File: src/rtl/usart_pkg.sv
// Shared definitions for the USART clock controller: FSM encoding,
// CfgData field positions and the applied-configuration record.
package usart_pkg;

  typedef enum logic [1:0] {
    ST_RUN       = 2'd0,
    ST_WAIT_IDLE = 2'd1,
    ST_HOLD      = 2'd2,
    ST_LOCK      = 2'd3
  } ctrlState_e;

  localparam int CFG_MODE_BIT = 5;
  localparam int CFG_SYNC_BIT = 4;
  localparam int CFG_BAUD_MSB = 3;
  localparam int CFG_BAUD_LSB = 0;

  localparam logic [3:0] MAX_BAUD = 4'd13;

  // Bit layout deliberately matches CfgData so a write can be cast directly.
  typedef struct packed {
    logic       mode;
    logic       sync;
    logic [3:0] baud;
  } genCfg_t;

  // Baudrate codes 14 and 15 have no generator setting and are rejected.
  function automatic logic cfgIsValid(input logic [5:0] data);
    return data[CFG_BAUD_MSB:CFG_BAUD_LSB] <= MAX_BAUD;
  endfunction

endpackage

File: src/rtl/usart_edge_sync.sv
// Brings the asynchronous generator clock into the CPUClk domain and
// produces a one-cycle pulse for each rising edge.
module usart_edge_sync
  import usart_pkg::*;
(
  input  logic clk_i,
  input  logic rst_ni,
  input  logic async_i,
  output logic rise_o
);

  // [0] and [1] form the two-flop synchronizer, [2] holds the previous synced level.
  logic [2:0] sync_q;

  // Shift the raw level through the synchronizer and edge register.
  always_ff @(posedge clk_i or negedge rst_ni) begin
    if (!rst_ni) begin
      sync_q <= '0;
    end else begin
      sync_q <= {sync_q[1:0], async_i};
    end
  end

  assign rise_o = sync_q[1] & ~sync_q[2];

endmodule

File: src/rtl/usart_clk_ctrl.sv
// Configuration owner and tick sequencer for USART_GENClock: defers config
// writes to a safe point, resets the generator, waits for lock and turns
// generator edges into TxTick/RxTick enables.
module usart_clk_ctrl
  import usart_pkg::*;
#(
  parameter int HOLD_CYCLES  = 4,
  parameter int OVERSAMPLE   = 16,
  parameter int LOCK_TIMEOUT = 65535,
  parameter int TMO_W        = 16
) (
  input  logic       CPUClk,
  input  logic       Reset_n,
  input  logic       CfgWr,
  input  logic [5:0] CfgData,
  input  logic       TxBusy,
  input  logic       RxBusy,
  input  logic       InClk,
  output logic       GenReset,
  output logic       GenMode,
  output logic       GenSync,
  output logic [3:0] GenBaudrate,
  output logic       TxTick,
  output logic       RxTick,
  output logic       CfgBusy,
  output logic       CfgErr,
  output logic       LockErr
);

  localparam int HOLD_W = (HOLD_CYCLES > 1) ? $clog2(HOLD_CYCLES) : 1;
  localparam int DIV_W  = $clog2(OVERSAMPLE);

  localparam logic [HOLD_W-1:0] HOLD_LAST = HOLD_W'(HOLD_CYCLES - 1);
  localparam logic [DIV_W-1:0]  DIV_LAST  = DIV_W'(OVERSAMPLE - 1);
  localparam logic [TMO_W-1:0]  TMO_LAST  = TMO_W'(LOCK_TIMEOUT);

  ctrlState_e        state_q, state_d;
  logic [HOLD_W-1:0] holdCnt_q;
  logic [TMO_W-1:0]  tmo_q;
  logic [DIV_W-1:0]  divCnt_q;
  genCfg_t           shadow_q;
  genCfg_t           gen_q;
  logic              genReset_q;
  logic              cfgErr_q;
  logic              lockErr_q;

  logic inRise;
  logic wrValid;
  logic busIdle;
  logic holdDone;
  logic tmoDone;
  logic inRun;

  usart_edge_sync u_edge_sync (
    .clk_i   (CPUClk),
    .rst_ni  (Reset_n),
    .async_i (InClk),
    .rise_o  (inRise)
  );

  assign wrValid  = cfgIsValid(CfgData);
  assign busIdle  = !TxBusy && !RxBusy;
  assign holdDone = (holdCnt_q == HOLD_LAST);
  assign tmoDone  = (tmo_q == TMO_LAST);
  assign inRun    = (state_q == ST_RUN);

  // State register; reset lands in HOLD so the generator comes up through a full bring-up.
  always_ff @(posedge CPUClk or negedge Reset_n) begin
    if (!Reset_n) begin
      state_q <= ST_HOLD;
    end else begin
      state_q <= state_d;
    end
  end

  // Next-state logic for the reconfiguration sequence.
  always_comb begin
    state_d = state_q;
    unique case (state_q)
      ST_RUN:       if (CfgWr && wrValid) state_d = ST_WAIT_IDLE;
      ST_WAIT_IDLE: if (busIdle) state_d = ST_HOLD;
      ST_HOLD:      if (holdDone) state_d = ST_LOCK;
      ST_LOCK:      if (inRise || tmoDone) state_d = ST_RUN;
      default:      state_d = ST_HOLD;
    endcase
  end

  // Config shadow, applied settings, counters and sticky error flags.
  always_ff @(posedge CPUClk or negedge Reset_n) begin
    if (!Reset_n) begin
      holdCnt_q  <= '0;
      tmo_q      <= '0;
      divCnt_q   <= '0;
      shadow_q   <= '0;
      gen_q      <= '0;
      genReset_q <= 1'b1;
      cfgErr_q   <= 1'b0;
      lockErr_q  <= 1'b0;
    end else begin
      unique case (state_q)
        ST_RUN: begin
          if (CfgWr) begin
            if (wrValid) begin
              shadow_q  <= genCfg_t'(CfgData);
              cfgErr_q  <= 1'b0;
              lockErr_q <= 1'b0;
            end else begin
              cfgErr_q <= 1'b1;
            end
          end
          if (inRise && !gen_q.sync) begin
            divCnt_q <= (divCnt_q == DIV_LAST) ? '0 : divCnt_q + DIV_W'(1);
          end
        end
        ST_WAIT_IDLE: begin
          if (CfgWr) begin
            if (wrValid) begin
              shadow_q  <= genCfg_t'(CfgData);
              cfgErr_q  <= 1'b0;
              lockErr_q <= 1'b0;
            end else begin
              cfgErr_q <= 1'b1;
            end
          end
          if (busIdle) begin
            gen_q      <= (CfgWr && wrValid) ? genCfg_t'(CfgData) : shadow_q;
            genReset_q <= 1'b1;
            holdCnt_q  <= '0;
          end
        end
        ST_HOLD: begin
          if (CfgWr) cfgErr_q <= 1'b1;
          holdCnt_q <= holdCnt_q + HOLD_W'(1);
          if (holdDone) begin
            genReset_q <= 1'b0;
            tmo_q      <= '0;
          end
        end
        ST_LOCK: begin
          if (CfgWr) cfgErr_q <= 1'b1;
          tmo_q <= tmo_q + TMO_W'(1);
          if (inRise) begin
            divCnt_q <= '0;
          end else if (tmoDone) begin
            divCnt_q  <= '0;
            lockErr_q <= 1'b1;
          end
        end
        default: ;
      endcase
    end
  end

  // Tick enables and busy flag decoded from the current state.
  always_comb begin
    RxTick  = inRun && inRise;
    TxTick  = inRun && inRise && (gen_q.sync || (divCnt_q == DIV_LAST));
    CfgBusy = !inRun;
  end

  assign GenReset    = genReset_q;
  assign GenMode     = gen_q.mode;
  assign GenSync     = gen_q.sync;
  assign GenBaudrate = gen_q.baud;
  assign CfgErr      = cfgErr_q;
  assign LockErr     = lockErr_q;

endmodule

File: config.mk
export PLATFORM = ihp-sg13g2
export DESIGN_NAME = usart_clk_ctrl
export DESIGN_NICKNAME = d
export VERILOG_FILES = /design/src/rtl/usart_pkg.sv /design/src/rtl/usart_edge_sync.sv /design/src/rtl/usart_clk_ctrl.sv
export SDC_FILE = /design/constraint.sdc
export NUM_CORES = 1
export LEC_CHECK = 0
export BUFFER_PORTS_ARGS = -buffer_cell sg13g2_buf_2
export CORE_MARGIN = 20
export CORE_UTILIZATION = 25
export DETAILED_ROUTE_END_ITERATION = 16
export PLACE_DENSITY = 0.51
export SYNTH_ARGS = -nofsm -noshare
export SYNTH_HDL_FRONTEND = slang
export SYNTH_SLANG_ARGS = --single-unit
File: constraint.sdc
create_clock -name CPUClk -period 2.6 [get_ports CPUClk]
set_clock_uncertainty 0.15 [all_clocks]
set_input_delay 0.52 -clock CPUClk [delete_from_list [all_inputs] [get_ports CPUClk]]
set_output_delay 0.52 -clock CPUClk [all_outputs]
set_load 0.05 [all_outputs]
File: ihp-sg13g2_excerpts/config.mk
# Some lines of ihp-sg13g2/config.mk
# The design's config.mk overrides what is set with ?=.
export DONT_USE_CELLS += \
sg13g2_lgcp_1 \
sg13g2_sighold \
sg13g2_slgcp_1 \
sg13g2_dfrbp_2
export IO_PLACER_V ?= Metal2
export IO_PLACER_H ?= Metal3
export MIN_ROUTING_LAYER    ?= Metal2
export MAX_ROUTING_LAYER    ?= Metal5
File: ihp-sg13g2_excerpts/tech.lef
# Some lines of ihp-sg13g2/lef/sg13g2_tech.lef
LAYER Metal1
  TYPE ROUTING ;
  DIRECTION HORIZONTAL ;
  PITCH 0.42 ;
  WIDTH 0.16 ;
END Metal1
LAYER Metal2
  TYPE ROUTING ;
  DIRECTION VERTICAL ;
  PITCH 0.48 ;
  WIDTH 0.20 ;
END Metal2
LAYER Metal3
  TYPE ROUTING ;
  DIRECTION HORIZONTAL ;
  PITCH 0.42 ;
  WIDTH 0.20 ;
END Metal3
LAYER Metal4
  TYPE ROUTING ;
  DIRECTION VERTICAL ;
  PITCH 0.48 ;
  WIDTH 0.20 ;
END Metal4
LAYER Metal5
  TYPE ROUTING ;
  DIRECTION HORIZONTAL ;
  PITCH 0.42 ;
  WIDTH 0.20 ;
END Metal5
# Some lines of ihp-sg13g2/lef/sg13g2_stdcell.lef
SITE CoreSite
  CLASS CORE ;
  SIZE 0.48 BY 3.78 ;
END CoreSite
File: ihp-sg13g2_excerpts/setRC.tcl
# Some lines of ihp-sg13g2/setRC.tcl
# kohm/um and pF/um, for estimates until the routed wires are extracted.
set_layer_rc -layer Metal2 -resistance 2.53519E-03 -capacitance 1.69121E-04
set_layer_rc -layer Metal3 -resistance 1.54329E-03 -capacitance 1.82832E-04
set_layer_rc -layer Metal4 -resistance 6.31424E-04 -capacitance 1.66454E-04
set_layer_rc -layer Metal5 -resistance 6.84051E-04 -capacitance 8.57431E-05
set_wire_rc -signal -resistance 2.07259E-03 -capacitance 1.73072E-04
set_wire_rc -clock -resistance 2.48603E-03 -capacitance 1.44812E-04
File: ihp-sg13g2_excerpts/cells.lib
/* Parts of the Liberty data used for synthesis and timing (excerpt, values as in the source).
   Cells: for some kinds of gate, the type with the most total area after synthesis of run 1. It
   also covers part of the worst setup path after synthesis of run 1. Delay tables are given for
   some arcs of that path, cut to the rows and columns near its slews and loads. The other tables
   are samples, cut to their first index points. Other cells, attributes and tables are omitted. */
/* ihp-sg13g2/lib/sg13g2_stdcell_typ_1p20V_25C.lib */
library (sg13g2_stdcell_typ_1p20V_25C) {
  delay_model : table_lookup;
  capacitive_load_unit (1,pf);
  leakage_power_unit : "1pW";
  time_unit : "1ns";
  voltage_unit : "1V";
  nom_temperature : 25;
  nom_voltage : 1.2;
  operating_conditions (sg13g2_stdcell_typ_1p20V_25C) {
    process : 1;
    temperature : 25;
    voltage : 1.2;
  }
  lu_table_template (TIMING_DELAY_7x7ds1) {
    variable_1 : input_net_transition;
    variable_2 : total_output_net_capacitance;
  }
  power_lut_template (passive_POWER_7x1ds1) {
    variable_1 : input_transition_time;
  }
  cell (sg13g2_and2_1) {
    area : 9.072;
    pin (X) {
      direction : "output";
      function : "(A*B)";
      max_capacitance : 0.3;
      timing () {
        related_pin : "A";
        timing_sense : positive_unate;
        timing_type : combinational;
        cell_rise (TIMING_DELAY_7x7ds1) {
          index_1 ("0.3294, 0.6408");
          index_2 ("0.039, 0.0648");
          values ( \
            "0.266575, 0.337999", \
            "0.31354, 0.384691" \
          );
        }
      }
    }
    pin (A) {
      direction : "input";
      capacitance : 0.00254256;
    }
    pin (B) {
      direction : "input";
      capacitance : 0.00253612;
    }
  }
  cell (sg13g2_buf_2) {
    area : 9.072;
    pin (X) {
      direction : "output";
      function : "A";
      max_capacitance : 0.6;
      timing () {
        related_pin : "A";
        timing_sense : positive_unate;
        timing_type : combinational;
        cell_rise (TIMING_DELAY_7x7ds1) {
          index_1 ("0.0186, 0.0966");
          index_2 ("0.001, 0.0468");
          values ( \
            "0.0560683, 0.126202", \
            "0.0935084, 0.164723" \
          );
        }
      }
    }
    pin (A) {
      direction : "input";
      capacitance : 0.00261926;
    }
  }
  cell (sg13g2_dfrbpq_1) {
    area : 48.9888;
    cell_leakage_power : 510.516;
    pin (Q) {
      direction : "output";
      function : "IQ";
      max_capacitance : 0.3;
      timing () {
        related_pin : "CLK";
        timing_sense : non_unate;
        timing_type : rising_edge;
        cell_rise (TIMING_DELAY_7x7ds1) {
          index_1 ("0.0186, 0.0966, 0.174");
          index_2 ("0.001, 0.0234, 0.039");
          values ( \
            "0.156312, 0.221556, 0.264872", \
            "0.193883, 0.259702, 0.303134", \
            "0.219552, 0.28525, 0.328671" \
          );
        }
      }
    }
    pin (CLK) {
      direction : "input";
      capacitance : 0.00276968;
      internal_power () {
        rise_power (passive_POWER_7x1ds1) {
          index_1 ("0.0186, 0.0966, 0.174");
          values ( \
            "0.0110468, 0.0106605, 0.0106869" \
          );
        }
      }
    }
    pin (D) {
      direction : "input";
      capacitance : 0.00141962;
    }
    pin (RESET_B) {
      direction : "input";
      capacitance : 0.00508666;
    }
    ff (IQ,IQN) {
      clear : "RESET_B'";
      clocked_on : "CLK";
      next_state : "D";
    }
  }
  cell (sg13g2_mux2_1) {
    area : 18.144;
    cell_leakage_power : 246.339;
    pin (X) {
      direction : "output";
      function : "(!S*A0)+(S*A1)";
      max_capacitance : 0.3;
    }
    pin (A0) {
      direction : "input";
      capacitance : 0.00278055;
    }
    pin (A1) {
      direction : "input";
      capacitance : 0.00288461;
    }
    pin (S) {
      direction : "input";
      capacitance : 0.00505031;
    }
  }
  cell (sg13g2_nand2b_1) {
    area : 9.072;
    pin (Y) {
      direction : "output";
      function : "!(!A_N*B)";
      max_capacitance : 0.3;
      timing () {
        related_pin : "B";
        timing_sense : negative_unate;
        timing_type : combinational;
        cell_fall (TIMING_DELAY_7x7ds1) {
          index_1 ("0.0186, 0.0966");
          index_2 ("0.0648, 0.108");
          values ( \
            "0.302053, 0.478916", \
            "0.338875, 0.515902" \
          );
        }
      }
    }
    pin (A_N) {
      direction : "input";
      capacitance : 0.00224218;
    }
    pin (B) {
      direction : "input";
      capacitance : 0.00302537;
    }
  }
  cell (sg13g2_nor2_1) {
    area : 7.2576;
    pin (Y) {
      direction : "output";
      function : "!(A+B)";
      max_capacitance : 0.3;
      timing () {
        related_pin : "A";
        timing_sense : negative_unate;
        timing_type : combinational;
        cell_rise (TIMING_DELAY_7x7ds1) {
          index_1 ("0.3294, 0.6408");
          index_2 ("0.039, 0.0648, 0.108");
          values ( \
            "0.376611, 0.528871, 0.778382", \
            "0.468592, 0.635964, 0.89528" \
          );
        }
      }
    }
    pin (A) {
      direction : "input";
      capacitance : 0.00304068;
    }
    pin (B) {
      direction : "input";
      capacitance : 0.00291906;
    }
  }
  cell (sg13g2_o21ai_1) {
    area : 9.072;
    cell_leakage_power : 126.64;
    pin (Y) {
      direction : "output";
      function : "!((A1+A2)*B1)";
      max_capacitance : 0.3;
    }
    pin (A1) {
      direction : "input";
      capacitance : 0.00337155;
    }
    pin (A2) {
      direction : "input";
      capacitance : 0.0033406;
    }
    pin (B1) {
      direction : "input";
      capacitance : 0.00320963;
    }
  }
}
Word-level counts from Yosys, hierarchy flattened
Cells that the tools add are included.
{"block": "totals", "reg_bits": 42, "input_bits": 12, "output_inout_bits": 12, "word_cells": 91}
{"block": "op_classes", "add_sub_neg": 3, "eq_ne": 17, "mux": 27, "reduce_logical": 27, "n_lt_le_gt_ge": 1, "bitwise_logic": 2}
{"cell": "$pmux 16 s2", "count": 1}
{"cell": "$add 16x1->16 const B", "count": 1}
{"cell": "$eq 16x16->1 const B", "count": 1}
{"cell": "$mux 16", "count": 1}
{"cell": "$mux 4", "count": 4}
{"cell": "$mux 2", "count": 5}
{"cell": "$ne 2x1->1 const B", "count": 5}
{"cell": "$ne 2x2->1 const B", "count": 5}
{"cell": "$mux 1", "count": 9}
{"cell": "$reduce_and 3->1", "count": 3}
{"cell": "$pmux 2 s4", "count": 1}
{"cell": "$pmux 4 s2", "count": 1}
{"cell": "$reduce_and 2->1", "count": 4}
{"cell": "$reduce_bool 2->1", "count": 4}
{"cell": "$eq 2x2->1 const B", "count": 3}
{"cell": "$mux 6", "count": 1}
{"cell": "$pmux 1 s2", "count": 3}
{"cell": "$logic_and 1x1->1", "count": 5}
{"cell": "$reduce_and 5->1", "count": 1}
{"cell": "$add 4x1->4 const B", "count": 1}
{"cell": "$eq 4x4->1 const B", "count": 1}
{"cell": "$le 4x4->1 const B", "count": 1}
{"cell": "$logic_not 1->1", "count": 4}
{"cell": "$pmux 2 s2", "count": 1}
{"cell": "9 further kinds", "count": 11}

Longest topological paths before layout
Gate-level depths: netlist of run 1.
{"block": "logic_depth", "depth_word": 5, "depth_mapped": 6, "depth_no_buf": 4}

Cells and area by module
From an unflattened synthesis of run 1, not the netlist that was laid out.
{"block": "hier_totals", "cells_unflattened": 221, "area_unflattened_um2": 3826.5}
{"mod": "usart_clk_ctrl", "seq_area_each_um2": 1910.6, "cells_per_inst": 217, "area_each_um2": 3666.8, "instances": 1}
{"mod": "usart_edge_sync", "seq_area_each_um2": 147.0, "cells_per_inst": 4, "area_each_um2": 159.7, "instances": 1}

Worst setup path before layout of run 1
OpenSTA, ideal clock, no wires.
{"block": "synth_timing", "path_type": "register to output", "start": "reg state_q[1]", "end": "out TxTick", "stages_incl_launch_ff": 5, "path_buffers": 1, "arrival_ns": 1.426, "t_required_ns": 1.930, "slack_ns": 0.504, "cell_sequence": "dfrbpq_1 > buf_2 > nand2b_1 > nor2_1 > and2_1"}
{"block": "synth_between", "elab_chain_cells": 3}
{"element": "from (decl)", "line": "usart_clk_ctrl.sv:37", "source": "ctrlState_e state_q, state_d;"}
{"element": "from (signal assigned)", "line": "usart_clk_ctrl.sv:72", "source": "state_q <= state_d;"}
{"element": "$logic_not 2->1", "line": "usart_clk_ctrl.sv:65", "source": "assign inRun = (state_q == ST_RUN);"}
{"element": "$logic_and 1x1->1"}
{"element": "net RxTick", "line": "usart_clk_ctrl.sv:24", "source": "output logic RxTick,"}
{"element": "$logic_and 1x1->1", "line": "usart_clk_ctrl.sv:157", "source": "TxTick = inRun && inRise && (gen_q.sync || (divCnt_q == DIV_LAST));"}
{"element": "to (decl)", "line": "usart_clk_ctrl.sv:23", "source": "output logic TxTick,"}
The timed path passes the listed nets, and every way through them passes these cells.

Worst setup path after layout of run 1
{"block": "layout_timing", "start": "reg state_q[1]", "end": "out TxTick"}
{"block": "layout_between", "elab_chain_cells": 3}
{"element": "$logic_not 2->1", "line": "usart_clk_ctrl.sv:65"}
{"element": "$logic_and 1x1->1 (2 in a row)", "line": "usart_clk_ctrl.sv:157"}
Every way passes these cells.

Use of the excerpt's cells after synthesis of run 1
{"cell": "dfrbpq_1", "count": 42, "area_um2": 2057.5}
{"cell": "mux2_1", "count": 18, "area_um2": 326.6}
{"cell": "o21ai_1", "count": 20, "area_um2": 181.4}
{"cell": "nand2b_1", "count": 9, "area_um2": 81.6}
{"cell": "nor2_1", "count": 9, "area_um2": 65.3}
{"cell": "and2_1", "count": 4, "area_um2": 36.3}
{"cell": "buf_2", "count": 4, "area_um2": 36.3}
{"cell": "other types (21)", "count": 112, "area_um2": 1103.0}
{"cell": "all cells", "count": 218, "area_um2": 3888.1}

Slew, load and delay along the worst setup path after synthesis of run 1
OpenSTA, ideal clock, no wires.
{"block": "synth_launch", "path_type": "register to output", "launch_clock_arrival_ns": 0.0000}
{"cell": "dfrbpq_1", "arc": "CLK to Q", "edges": "rise to rise", "in_slew_ns": 0.0000, "fanout": 5, "output_load_pF": 0.0134, "cell_delay_ns": 0.1834}
{"cell": "buf_2", "arc": "A to X", "edges": "rise to rise", "in_slew_ns": 0.0647, "fanout": 10, "output_load_pF": 0.0315, "cell_delay_ns": 0.1253}
{"cell": "nand2b_1", "arc": "B to Y", "edges": "rise to fall", "in_slew_ns": 0.0751, "fanout": 6, "output_load_pF": 0.0651, "cell_delay_ns": 0.3301}
{"cell": "nor2_1", "arc": "A to Y", "edges": "fall to rise", "in_slew_ns": 0.3719, "fanout": 2, "output_load_pF": 0.0525, "cell_delay_ns": 0.4702}
{"cell": "and2_1", "arc": "A to X", "edges": "rise to rise", "in_slew_ns": 0.4624, "fanout": 1, "output_load_pF": 0.0500, "cell_delay_ns": 0.3170}
{"block": "synth_path_end", "arrival_ns": 1.4259, "t_required_ns": 1.9300, "slack_ns": 0.5041}

==> summary.md, run 1 <==
| Metric | Value |
|---|---|
| Arr. time, crit path | `1030 ps` |
| Global-route wire length before repair | `10.99 mm` |
| Fin crit period | `1700 ps` |
| Sequential share of the synthesized area | `0.5292` |
| CP endpoint kind | `output pin` |
| Final instance area | `4238 sq um` |
| Post-DP HPWL | `4.741 mm` |
| Number of max-cap violations | `0` |
| Hold Crit Depth | `0` |
| Vias | `1686` |
| Cts repair resizes | `0` |
| Well tap count | `0` |
| Outcome | `complete, no violations` |
| Hold WC Path Type | `flip-flop to flip-flop` |
| Number of global-route vias before repair | `1837` |
| Initial Util | `0.2586` |
| Lkg Pwr | `0.6874 uW` |
| Top cells by area, synth | `dfrbpq_1 (53%), mux2_1 (8.4%), o21ai_1 (4.7%), a21oi_1 (3.0%), nand2_1 (3.0%)` |
| Critical path peak fanout | `7` |
| GRT Total Usage | `0.03577` |
| Hold buffers post-CTS | `0` |
| Worst setup SP type | `flip-flop` |
| Mapped Area | `3888 sq um` |
| H-tree levels | `3` |
| Req. time, crit path | `1930 ps` |
| Initial drt markers | `62` |
| Max Clk Rate | `588.4 MHz` |
| Routability cong. | `0.5120` |
| Initial antenna violation count | `0` |
| GRT overflow | `0` |
| Period Utilization, post-route | `0.6537` |
| Synth top area share | `0.5292` |
| Setup bufs post-CTS | `0` |
| Syn_nets | `230` |
| Net count, final | `265` |
| Maximum root-to-sink buffer count | `2` |
| Largest net degree at the start of global routing | `9` |
| Area after DPL | `4075 sq um` |
| Share of cells above drive strength 1 | `0.1401` |
| Routed vias/inst | `6.560` |
| RSZ-0062 raised after global routing | `false` |
| Worst-margin pin slew | `439.4 ps` |
| Die area | `27130 sq um` |
| Core Region | `15040 sq um` |
| Design Power | `1966 uW` |
| Mapped Avg Cell Area | `17.84 sq um` |
| Die span in x | `164.7 um` |
| Rel. slew slack | `0.8248` |
| Final setup vio count | `0` |
| Top Ports | `24` |
| Final setup margin | `900.4 ps` |
| Fin. Hold Viols | `0` |
| Row cnt | `32` |
| Clk slew on worst S/H paths | `50 ps` |
| Port bufs | `23` |
| Antenna diodes | `0` |
| Final wirelength | `6.575 mm` |
| Cell taking the most area after synthesis | `dfrbpq_1` |
| Antenna viol nets, final | `0` |
| Placement Setup Slack | `902.5 ps` |
| Reg2reg path depth | `4` |
| Chip Height | `164.7 um` |
| DR WL/cell | `25.58 um` |
| Max-fanout violation count | `0` |
| Critical path type | `flip-flop to output pin` |
| DRC Markers | `0` |
| Peak VDD IR | `5.367 mV` |
| CTS tree | `built` |
| Worst skew pair latency | `230 ps` |
| Post-synthesis cell type count | `28` |
| Cell Pwr Density | `463.9 nW/um^2` |
| Layout area overhead | `9.006%` |
| CTS Buf Count | `9` |
| Drt pass-1 iters | `4` |
| Count of clock tree sinks | `42` |
| Post-Synthesis Cells | `218` |
| Yosys warnings | `1` |
| Number of synthesized register bits | `42` |
| Final setup TNS | `0 ps` |
| CTS root buf | `buf_4` |
| Final Slew Violations | `0` |
-- path summary, 6_finish.rpt --
path / from / slack, ps / end
worst min register to register: u_edge_sync.sync_q[0]$_DFF_PN0_ / 50 / u_edge_sync.sync_q[1]$_DFF_PN0_
max in group asynchronous: Reset_n / 1360 / LockErr$_DFFE_PN0P_
worst max register to register: tmo_q[3]$_DFFE_PN0P_ / 1080 / LockErr$_DFFE_PN0P_
min in group asynchronous: Reset_n / 380 / tmo_q[0]$_DFFE_PN0P_
worst min-delay path: u_edge_sync.sync_q[0]$_DFF_PN0_ / 50 / u_edge_sync.sync_q[1]$_DFF_PN0_
worst max-delay path: state_q[1]$_DFFE_PN1P_ / 900 / TxTick
-- metal layers --
layer	part of all wire	routed length [um]	GRT usage
Metal2	0.50	3288	0.08394
Metal3	0.49	3229	0.06148
Metal5	0	0	0
Metal4	0.0087	57	0
-- Yosys cell counts, drive strengths merged --
cell type	number
and3	3
nor3	10
buf	12
o21ai	20
a221oi	1
inv	13
a22oi	3
nand3	8
or4	4
nand2	16
nand2b	9
mux2	18
nand3b	4
nand4	5
nor4	7
nor2b	5
and2	4
dfrbpq	42
a21o	4
or2	2
nor2	9
a21oi	13
xnor2	5
or3	1
-- cell usage in the layout (no fill, tap or decap), types with 3 or more instances in the layout --
cell and count:
a21o_1 4, a21oi_1 13, a22oi_1 3, and2_1 4, and3_1 3, buf_1 13, buf_2 23, buf_4 9
dfrbpq_1 42, inv_1 19, mux2_1 18, nand2_1 16, nand2b_1 9, nand3_1 8, nand3b_1 4, nand4_1 5
nor2_1 9, nor2b_1 5, nor3_1 9, nor4_1 5, o21ai_1 20, or4_1 4, xnor2_1 5
-- kinds of logic after synthesis --
kind of cell | Yosys count | share of synthesized area
flip-flops | 42 | 0.5292
AO/OA/AOI/OAI | 41 | 0.1022
multiplexers | 18 | 0.08400
AND/OR/NAND/NOR | 87 | 0.2179
buffers and inverters | 25 | 0.04806
XOR/XNOR | 5 | 0.01867
-- critical path, stage by stage (launching register included) --
cell and delay (ps):
dfrbpq_1 250, nand2b_1 190, nor2_1 110, and2_1 110
buf_2 140
-- report_power, final --
part | internal, uW | total [uW] | switching (uW)
clock network | 134 | 288 | 153
registers | 1100 | 1190 | 87.2
logic | 190 | 488 | 298
-- registers in the layout (all words and copies together) (netlist names), 2 cells and up --
name / cells
holdCnt_q: 2
state_q: 2
GenBaudrate: 4
u_edge_sync.sync_q: 3
tmo_q: 16
shadow_q: 6
divCnt_q: 4
-- area by class of cell --
class                           instances  area, sq um
Sequential cell                        42         2058
Timing Repair Buffer                   36        303.0
Clock inverter                          6        32.66
Fill cell                            1022        10800
Clock buffer                            9        130.6
Multi-Input combinational cell        151         1644
Inverter                               13        70.76
-- per-stage QoR --
step / std cells / utilization / hold slack (ps)
finish: 257 / 0.2819 / 50.04
global route: 257 / 0.2819 / 57.17
CTS: 257 / 0.2819 / 52.43
detailed placement: 242 / 0.2710 / 39.63
global placement: 242 / 0.2710 / 35.84
floorplan: 218 / - / 33.58
Power figures use the tool's default switching activity.
==> inputs of run 2 (changes only) <==
--- a/config.mk
+++ b/config.mk
@@ -5,11 +5,12 @@
 export SDC_FILE = /design/constraint.sdc
 export NUM_CORES = 1
 export LEC_CHECK = 0
+export ABC_AREA = 1
 export BUFFER_PORTS_ARGS = -buffer_cell sg13g2_buf_2
 export CORE_MARGIN = 20
 export CORE_UTILIZATION = 25
 export DETAILED_ROUTE_END_ITERATION = 16
-export PLACE_DENSITY = 0.51
+export PLACE_DENSITY = 0.52
 export SYNTH_ARGS = -nofsm -noshare
 export SYNTH_HDL_FRONTEND = slang
 export SYNTH_SLANG_ARGS = --single-unit
==> constraint.sdc (replaced) <==
create_clock -name CPUClk -period 1.5 [get_ports CPUClk]
set_clock_uncertainty 0.15 [all_clocks]
set_input_delay 0.3 -clock CPUClk [delete_from_list [all_inputs] [get_ports CPUClk]]
set_output_delay 0.3 -clock CPUClk [all_outputs]
set_load 0.05 [all_outputs]
==> run 2 against run 1 <==
Net effect: the flow now finishes with violations (negative setup slack); die area shrank 6.1%; highest routed layer unchanged; combinational power grew 140%; critical endpoint is now divCnt_q[3]$_DFFE_PN0P_; critical path depth grew 7; final cell count grew 17%; largest cell class unchanged.
==> summary.md, run 2 <==
| Metric | Value |
|---|---|
| Outcome | `finished with violations` |
| Failing checks | `negative setup slack` |
| Row cnt | `30 (-6.3%)` |
| Post-Synthesis Cells | `233 (+6.9%)` |
| H-tree levels | `3 (unchanged)` |
| Final setup vio count | `7 (+7)` |
| Worst-margin pin slew | `255.3 ps (-184.1 ps)` |
| Number of synthesized register bits | `42 (unchanged)` |
| Arr. time, crit path | `1530 ps (+500 ps)` |
| Largest net degree at the start of global routing | `9 (unchanged)` |
| GRT overflow | `0 (unchanged)` |
| Compound-Gate Fraction of Synth Area | `0.1602 (+0.05804)` |
| Count of clock tree sinks | `42 (unchanged)` |
| CTS Buf Count | `9 (unchanged)` |
| Mapped Avg Cell Area | `15.36 sq um (-14%)` |
| CP endpoint kind | `flip-flop` |
| Final wirelength | `6.087 mm (-7.4%)` |
| Maximum root-to-sink buffer count | `2 (unchanged)` |
| Clk slew on worst S/H paths | `40 ps (about the same)` |
| Period Utilization, post-route | `1.044` |
| Simple-gate share of the synthesized area | `0.2013 (-0.01660)` |
| Sequential share of the synthesized area | `0.5751 (+0.04589)` |
| GRT Total Usage | `0.03456 (-0.001209)` |
| Post-synthesis cell type count | `18 (-36%)` |
| Max Clk Rate | `638.4 MHz` |
| Antenna viol nets, final | `0 (unchanged)` |
| Hold WC Path Type | `flip-flop to flip-flop` |
| Routed vias/inst | `5.523 (-16%)` |
| Lkg Pwr | `0.5893 uW (-14%)` |
| Commonest non-fill, non-tap cell in the layout | `inv_1` |
| Design Power | `3774 uW (+92%)` |
| Post-synth top flop | `dfrbpq_1` |
| Global-route wire length before repair | `9.828 mm (-11%)` |
| Vias | `1657 (-1.7%)` |
| Post-DP HPWL | `4.570 mm (-3.6%)` |
| Cell taking the most area after synthesis | `dfrbpq_1` |
| DR WL/cell | `20.29 um (-21%)` |
| Top Ports | `24 (unchanged)` |
| Syn_nets | `245 (+6.5%)` |
| Well tap count | `0 (unchanged)` |
| Critical path peak fanout | `8 (+1)` |
| Synth top area share | `0.5751 (+0.04589)` |
| Xor/xnor share of the synthesized area | `0 (-0.01867)` |
| Antenna diodes | `0 (unchanged)` |
| Yosys warnings | `1 (unchanged)` |
| Die area | `25480 sq um (-6.1%)` |
| Sequential share of power | `0.565 (-0.041)` |
| DRC Markers | `0 (unchanged)` |
| Combinational family with the most area after synthesis | `simple AND/OR/NAND/NOR gates` |
| Final Hold Slack | `46.47 ps (-3.571 ps)` |
| Highest-count cells in the layout ignoring fill and taps | `inv_1 (43), dfrbpq_1 (36), a21oi_1 (31), nand2_1 (30), buf_1 (29)` |
| Peak VDD IR | `6.585 mV (+23%)` |
| Routability cong. | `0.5061 (-1.2%)` |
| Max-fanout violation count | `0 (unchanged)` |
| Fin crit period | `1566 ps` |
| Worst setup SP type | `flip-flop` |
| Final setup margin | `-66.47 ps (-966.9 ps)` |
| Chip Height | `159.6 um (-3.1%)` |
| Initial antenna violation count | `0 (unchanged)` |
| Int Pwr | `2624 uW (+84%)` |
| Crit. Startpoint | `tmo_q[0]$_DFFE_PN0P_` |
| P_sw | `1149 uW (+110%)` |
| Top cells by count, synth | `dfrbpq_1 (42), inv_1 (39), nand2_1 (36), a21oi_1 (32), o21ai_1 (25)` |
| Worst r2r src | `tmo_q[0]$_DFFE_PN0P_` |
| CTS root buf | `buf_4` |
| Initial drt markers | `33 (-47%)` |
| Rel. slew slack | `0.8982 (+0.07341)` |
| Core Util, Final | `0.3142 (+0.03239)` |
| Mapped Area | `3578 sq um (-8.0%)` |
| Critical path type | `flip-flop to flip-flop` |
| Most frequent cell after synthesis | `dfrbpq_1` |
| Layout fillers | `925 (-9.5%)` |
| Core Region | `13500 sq um (-10%)` |
| Die span in x | `159.6 um (-3.1%)` |
| Biggest regs | `tmo_q (16), shadow_q (6)` |
| Worst skew pair latency | `230 ps (about the same)` |
| Port bufs | `23 (unchanged)` |
| Logic pwr share | `0.305 (+0.057)` |
| Final Slew Violations | `0 (unchanged)` |
| CTS tree | `built` |
| Switching Share | `0.3046 (+0.03089)` |
| Largest register FFs | `16 (unchanged)` |
| Biggest register | `tmo_q` |
| Number of max-cap violations | `0 (unchanged)` |
| Mux share of post-synthesis cell area | `0 (-0.08400)` |
| Number of global-route vias before repair | `1716 (-6.6%)` |
| Drt pass-1 iters | `4 (unchanged)` |
| Net count, final | `308 (+16%)` |
| RSZ-0062 raised after global routing | `true` |
| Req. time, crit path | `1460 ps (-470 ps)` |
| Top cells by area, synth | `dfrbpq_1 (58%), a21oi_1 (8.1%), nand2_1 (7.3%), o21ai_1 (6.3%), inv_1 (5.9%)` |
| Clk pwr share | `0.130 (-0.016)` |
| Share of cells above drive strength 1 | `0.1900 (+0.04992)` |
| Initial Util | `0.2651 (+0.006487)` |
| Min-delay src | `u_edge_sync.sync_q[0]$_DFF_PN0_` |
| Fin. Hold Viols | `0 (unchanged)` |
| Cell Pwr Density | `889.6 nW/um^2 (+92%)` |
| Layout area overhead | `18.56%` |
run 2: cell count changes after synthesis, moves of 6 or more:
cell and change:
inv_1 +26, mux2_1 -18, a21oi_1 +19, nor2_1 +13, nand2_1 +20, nand2b_1 -6
run 2: path summary, 6_finish.rpt:
path	end	slack [ps]	cells after the start
setup / recovery	divCnt_q[3]$_DFFE_PN0P_	-70	11
hold / removal	u_edge_sync.sync_q[1]$_DFF_PN0_	50	0
setup reg to reg	divCnt_q[3]$_DFFE_PN0P_	-70	11
hold reg to reg	u_edge_sync.sync_q[1]$_DFF_PN0_	50	0
max in group asynchronous	tmo_q[12]$_DFFE_PN0P_	730	2
min in group asynchronous	GenBaudrate[1]$_DFFE_PN0P_	170	1
run 2: critical path: stages, from the launching register on:
cell	delay, ps
dfrbpq_2	190
nand2_2	60
nor2_2	60
nand4_1	130
nor3_2	110
nand4_1	160
nor3_2	110
nand3_1	160
nand2_2	110
buf_1	90
nand3_1	60
nand2_1	50
run 2: layout make-up:
type	count	area (sq um)	share of cell area
Timing Repair Buffer	54	459.0	0.1082
Clock buffer	9	130.6	0.03080
Multi-Input combinational cell	150	1332	0.3139
Clock inverter	6	32.66	0.007699
Inverter	39	219.5	0.05175
Sequential cell	42	2068	0.4876
run 2: layer usage:
metal   vias to the layer above  GRT usage  routed length [um]
Metal1                      919          -                   -
Metal2                      732    0.07305                3041
Metal3                        6    0.06551                3022
Metal4                        0          0                  23
Metal5                        -          0                   0
run 2: logic make-up after synthesis:
| group | after synthesis |
|---|---|
| AO/OA/AOI/OAI | 62 |
| AND/OR/NAND/NOR | 88 |
| flip-flops | 42 |
| buffers and inverters | 41 |
run 2: metrics by stage:
| stage | cells | setup TNS (ps) | setup WS [ps] | cell area (sq um) |
|---|---|---|---|---|
| after floorplan | 233 | -492.4 | -79.93 | 3602 |
| after global placement | 277 | 0 | 14.46 | 3964 |
| after detailed placement | 277 | -146.2 | -40.74 | 3964 |
| after CTS | 295 | -153.4 | -34.53 | 4188 |
| after global routing | 300 | -1338 | -205.3 | 4242 |
| final | 300 | -266.5 | -66.47 | 4242 |
run 2: power by group through the flow:
| stage | sequential (uW) | clock (uW) | combinational [uW] |
|---|---|---|---|
| floorplan | 2280 | 0 | 618 |
| global placement | 2130 | 0 | 1110 |
| detailed placement | 2130 | 0 | 1120 |
| CTS | 2120 | 512 | 1140 |
| global route | 2160 | 558 | 1290 |
| finish | 2130 | 492 | 1150 |
run 2: repair_timing:
| item | 4_1_cts | 5_1_grt |
|---|---|---|
| hold buffers | 1 | 0 |
| resized for setup | 7 | 7 |
| pin swaps | 0 | 3 |
| endpoints found under the setup margin | 6 | 11 |
| hold endpoints to repair | 1 | 0 |
| setup buffers | 2 | 6 |
==> inputs of run 3 (changes only) <==
--- a/config.mk
+++ b/config.mk
@@ -10,7 +10,7 @@
 export CORE_MARGIN = 20
 export CORE_UTILIZATION = 25
 export DETAILED_ROUTE_END_ITERATION = 16
-export PLACE_DENSITY = 0.52
+export PLACE_DENSITY = 0.51
 export SYNTH_ARGS = -nofsm -noshare
 export SYNTH_HDL_FRONTEND = slang
 export SYNTH_SLANG_ARGS = --single-unit
==> constraint.sdc (replaced) <==
create_clock -name CPUClk -period 1.7 [get_ports CPUClk]
set_clock_uncertainty 0.15 [all_clocks]
set_input_delay 0.34 -clock CPUClk [delete_from_list [all_inputs] [get_ports CPUClk]]
set_output_delay 0.34 -clock CPUClk [all_outputs]
set_load 0.05 [all_outputs]
==> run 3 against run 2 <==
Net effect: the run now ends clean; sequential power down 11%; first-iteration DRC count up 120%; sequential share of layout area up 0.87 points; clock power down 12%; wire length up 3.3%; combinational power down 17%; global-route usage up 0.058 points; setup slack better by 140 ps; non-clock buffer count down 4; worst hold slack worse by 1.9 ps; via count down 0.30%; cell area down 1.9%; critical endpoint is now divCnt_q[0]$_DFFE_PN0P_.
==> summary.md, run 3 (synthesis gave the netlist of run 2 again) <==
| Metric | Value |
|---|---|
| Max-fanout violation count | `0 (unchanged)` |
| Fin crit period | `1626 ps (+60.01 ps)` |
| Clk slew on worst S/H paths | `40 ps (about the same)` |
| Int Pwr | `2277 uW (-13%)` |
| H-tree levels | `3 (unchanged)` |
| Well tap count | `0 (unchanged)` |
| Biggest register | `tmo_q` |
| Chip Height | `159.6 um (unchanged)` |
| Core Region | `13500 sq um (unchanged)` |
| DR WL/cell | `21.23 um (+4.6%)` |
| Initial drt markers | `72 (+120%)` |
| Most frequent CP cell | `nand2_2` |
| Switching Share | `0.3035 (-0.001048)` |
| Lkg Pwr | `0.5913 uW (+0.34%)` |
| Global-route wire length before repair | `10.02 mm (+1.9%)` |
| Req. time, crit path | `1660 ps (+200 ps)` |
| Critical path peak fanout | `8 (unchanged)` |
| Family with the most delay on the worst path | `simple AND/OR/NAND/NOR gates` |
| Highest-count cells in the layout ignoring fill and taps | `inv_1 (45), dfrbpq_1 (38), nand2_1 (36), a21oi_1 (31)` |
| P_sw | `992.7 uW (-14%)` |
| Share of cells above drive strength 1 | `0.1588 (-0.03122)` |
| Port bufs | `23 (unchanged)` |
| CP endpoint kind | `flip-flop` |
| Antenna viol nets, final | `0 (unchanged)` |
| Vias | `1652 (-0.30%)` |
| Routed vias/inst | `5.581 (+1.0%)` |
| Period Utilization, post-route | `0.9568 (-0.08756)` |
| Initial Util | `0.2651 (unchanged)` |
| Post-DP HPWL | `4.639 mm (+1.5%)` |
| Biggest regs | `tmo_q (16), shadow_q (6)` |
| Count of clock tree sinks | `42 (unchanged)` |
| Final setup vio count | `0 (-7)` |
| WP buf/inv | `0 (-1)` |
| Worst-margin pin slew | `267.6 ps (+12.28 ps)` |
| Worst setup SP type | `flip-flop` |
| Final Slew Violations | `0 (unchanged)` |
| Final wirelength | `6.285 mm (+3.3%)` |
| Max Clk Rate | `614.8 MHz (-3.7%)` |
| CTS root buf | `buf_4` |
| Metal3 Usage GRT | `0.05915 (-0.006362)` |
| Die span in x | `159.6 um (unchanged)` |
| Layout fillers | `941 (+1.7%)` |
| Logic pwr share | `0.291 (-0.014)` |
| Net count, final | `304 (-1.3%)` |
| CP Cell Sequence | `nand2_2 > nor2_2 > nand4_1 > nor3_2 > nand4_1 > nor3_2 > nand3_1 > nand2_2 > nand2_2 > nand2_1 > nand2_1` |
| Maximum root-to-sink buffer count | `2 (unchanged)` |
| DRC Markers | `0 (unchanged)` |
| Row cnt | `30 (unchanged)` |
| Layout area overhead | `16.28%` |
| Cell Pwr Density | `786.1 nW/um^2 (-12%)` |
| Commonest non-fill, non-tap cell in the layout | `inv_1` |
| Clk pwr share | `0.132 (+0.002)` |
| CTS tree | `built` |
| Peak VDD IR | `13.41 mV (+100%)` |
| Final setup TNS | `0 ps (+266.5 ps)` |
| Die area | `25480 sq um (unchanged)` |
| Sequential share of power | `0.577 (+0.012)` |
| Routability cong. | `0.5057 (about the same)` |
| Top Ports | `24 (unchanged)` |
| Metal2 usage | `0.08404 (+0.01099)` |
| Outcome | `complete, no violations` |
| RSZ-0062 raised after global routing | `true` |
| Core Util, Final | `0.3082 (-0.006048)` |
| Multi-input gate area | `1306 sq um (-1.9%)` |
| CTS Buf Count | `9 (unchanged)` |
| Arr. time, crit path | `1590 ps (+60 ps)` |
| Register area | `2065 sq um (-0.18%)` |
| Antenna diodes | `0 (unchanged)` |
| Largest register FFs | `16 (unchanged)` |
| Metal4 usage | `0 (unchanged)` |
| Largest net degree at the start of global routing | `9 (unchanged)` |
| Fin. Hold Viols | `0 (unchanged)` |
| Grt peak-use layer | `Metal2` |
| Hold WC Path Type | `input pin to flip-flop` |
| Rel. slew slack | `0.8933 (-0.004899)` |
| Initial antenna violation count | `0 (unchanged)` |
| Number of global-route vias before repair | `1673 (-2.5%)` |
| Crit-path slowest cell | `dfrbpq_2` |
| Number of max-cap violations | `0 (unchanged)` |
| Critical path type | `flip-flop to flip-flop` |
| GRT overflow | `0 (unchanged)` |
| GRT Total Usage | `0.03514 (+0.0005785)` |
| CP max stage delay | `210 ps (+20 ps)` |
| Worst skew pair latency | `230 ps (about the same)` |
| Drt pass-1 iters | `4 (unchanged)` |
## run 3: final cells by class
cell class,count,area share
Clock buffer,9,0.03140
Inverter,39,0.05102
Timing Repair Buffer,50,0.09943
Clock inverter,6,0.007850
Sequential cell,42,0.4963
Multi-Input combinational cell,150,0.3140
## run 3: layer usage
metal,share of wire,routed length [um]
Metal4,0.0095,60
Metal5,0,0
Metal3,0.47,2949
Metal2,0.52,3275
## run 3: metrics by stage
step / instances / hold WS [ps] / setup slack (ps) / area [sq um] / total power (uW)
2_1_floorplan: 233 / 33.58 / 16.74 / 3591 / 2546
3_3_place_gp: 271 / 34.30 / 107.3 / 3912 / 2834
3_5_place_dp: 271 / 34.22 / 29.00 / 3912 / 2844
4_1_cts: 287 / 29.85 / 30.54 / 4082 / 3287
5_1_grt: 296 / 14.40 / -91.38 / 4160 / 3480
6_report: 296 / 44.57 / 73.52 / 4160 / 3270
## run 3: what timing repair did
item / CTS / global route
resized for setup: 0 / 5
hold buffers: 0 / 0
endpoints found under the setup margin: 1 / 8
setup buffers: 1 / 9
pin swaps: 0 / 6
## run 3: worst paths after layout
path	start	end	slack [ps]	cells after the start
worst min-delay path	InClk	u_edge_sync.sync_q[0]$_DFF_PN0_	40	1
max in group asynchronous	Reset_n	divCnt_q[0]$_DFFE_PN0P_	900	2
min in group asynchronous	Reset_n	tmo_q[0]$_DFFE_PN0P_	200	1
worst min register to register	u_edge_sync.sync_q[0]$_DFF_PN0_	u_edge_sync.sync_q[1]$_DFF_PN0_	50	0
worst max register to register	tmo_q[2]$_DFFE_PN0P_	divCnt_q[0]$_DFFE_PN0P_	70	11
worst max-delay path	tmo_q[2]$_DFFE_PN0P_	divCnt_q[0]$_DFFE_PN0P_	70	11
## run 3: power by group through the flow
stage	Combinational (uW)	Sequential [uW]	Clock, uW
6_report	952	1890	433
3_3_place_gp	939	1900	0
5_1_grt	1070	1910	492
2_1_floorplan	537	2010	0
3_5_place_dp	943	1900	0
4_1_cts	950	1880	453
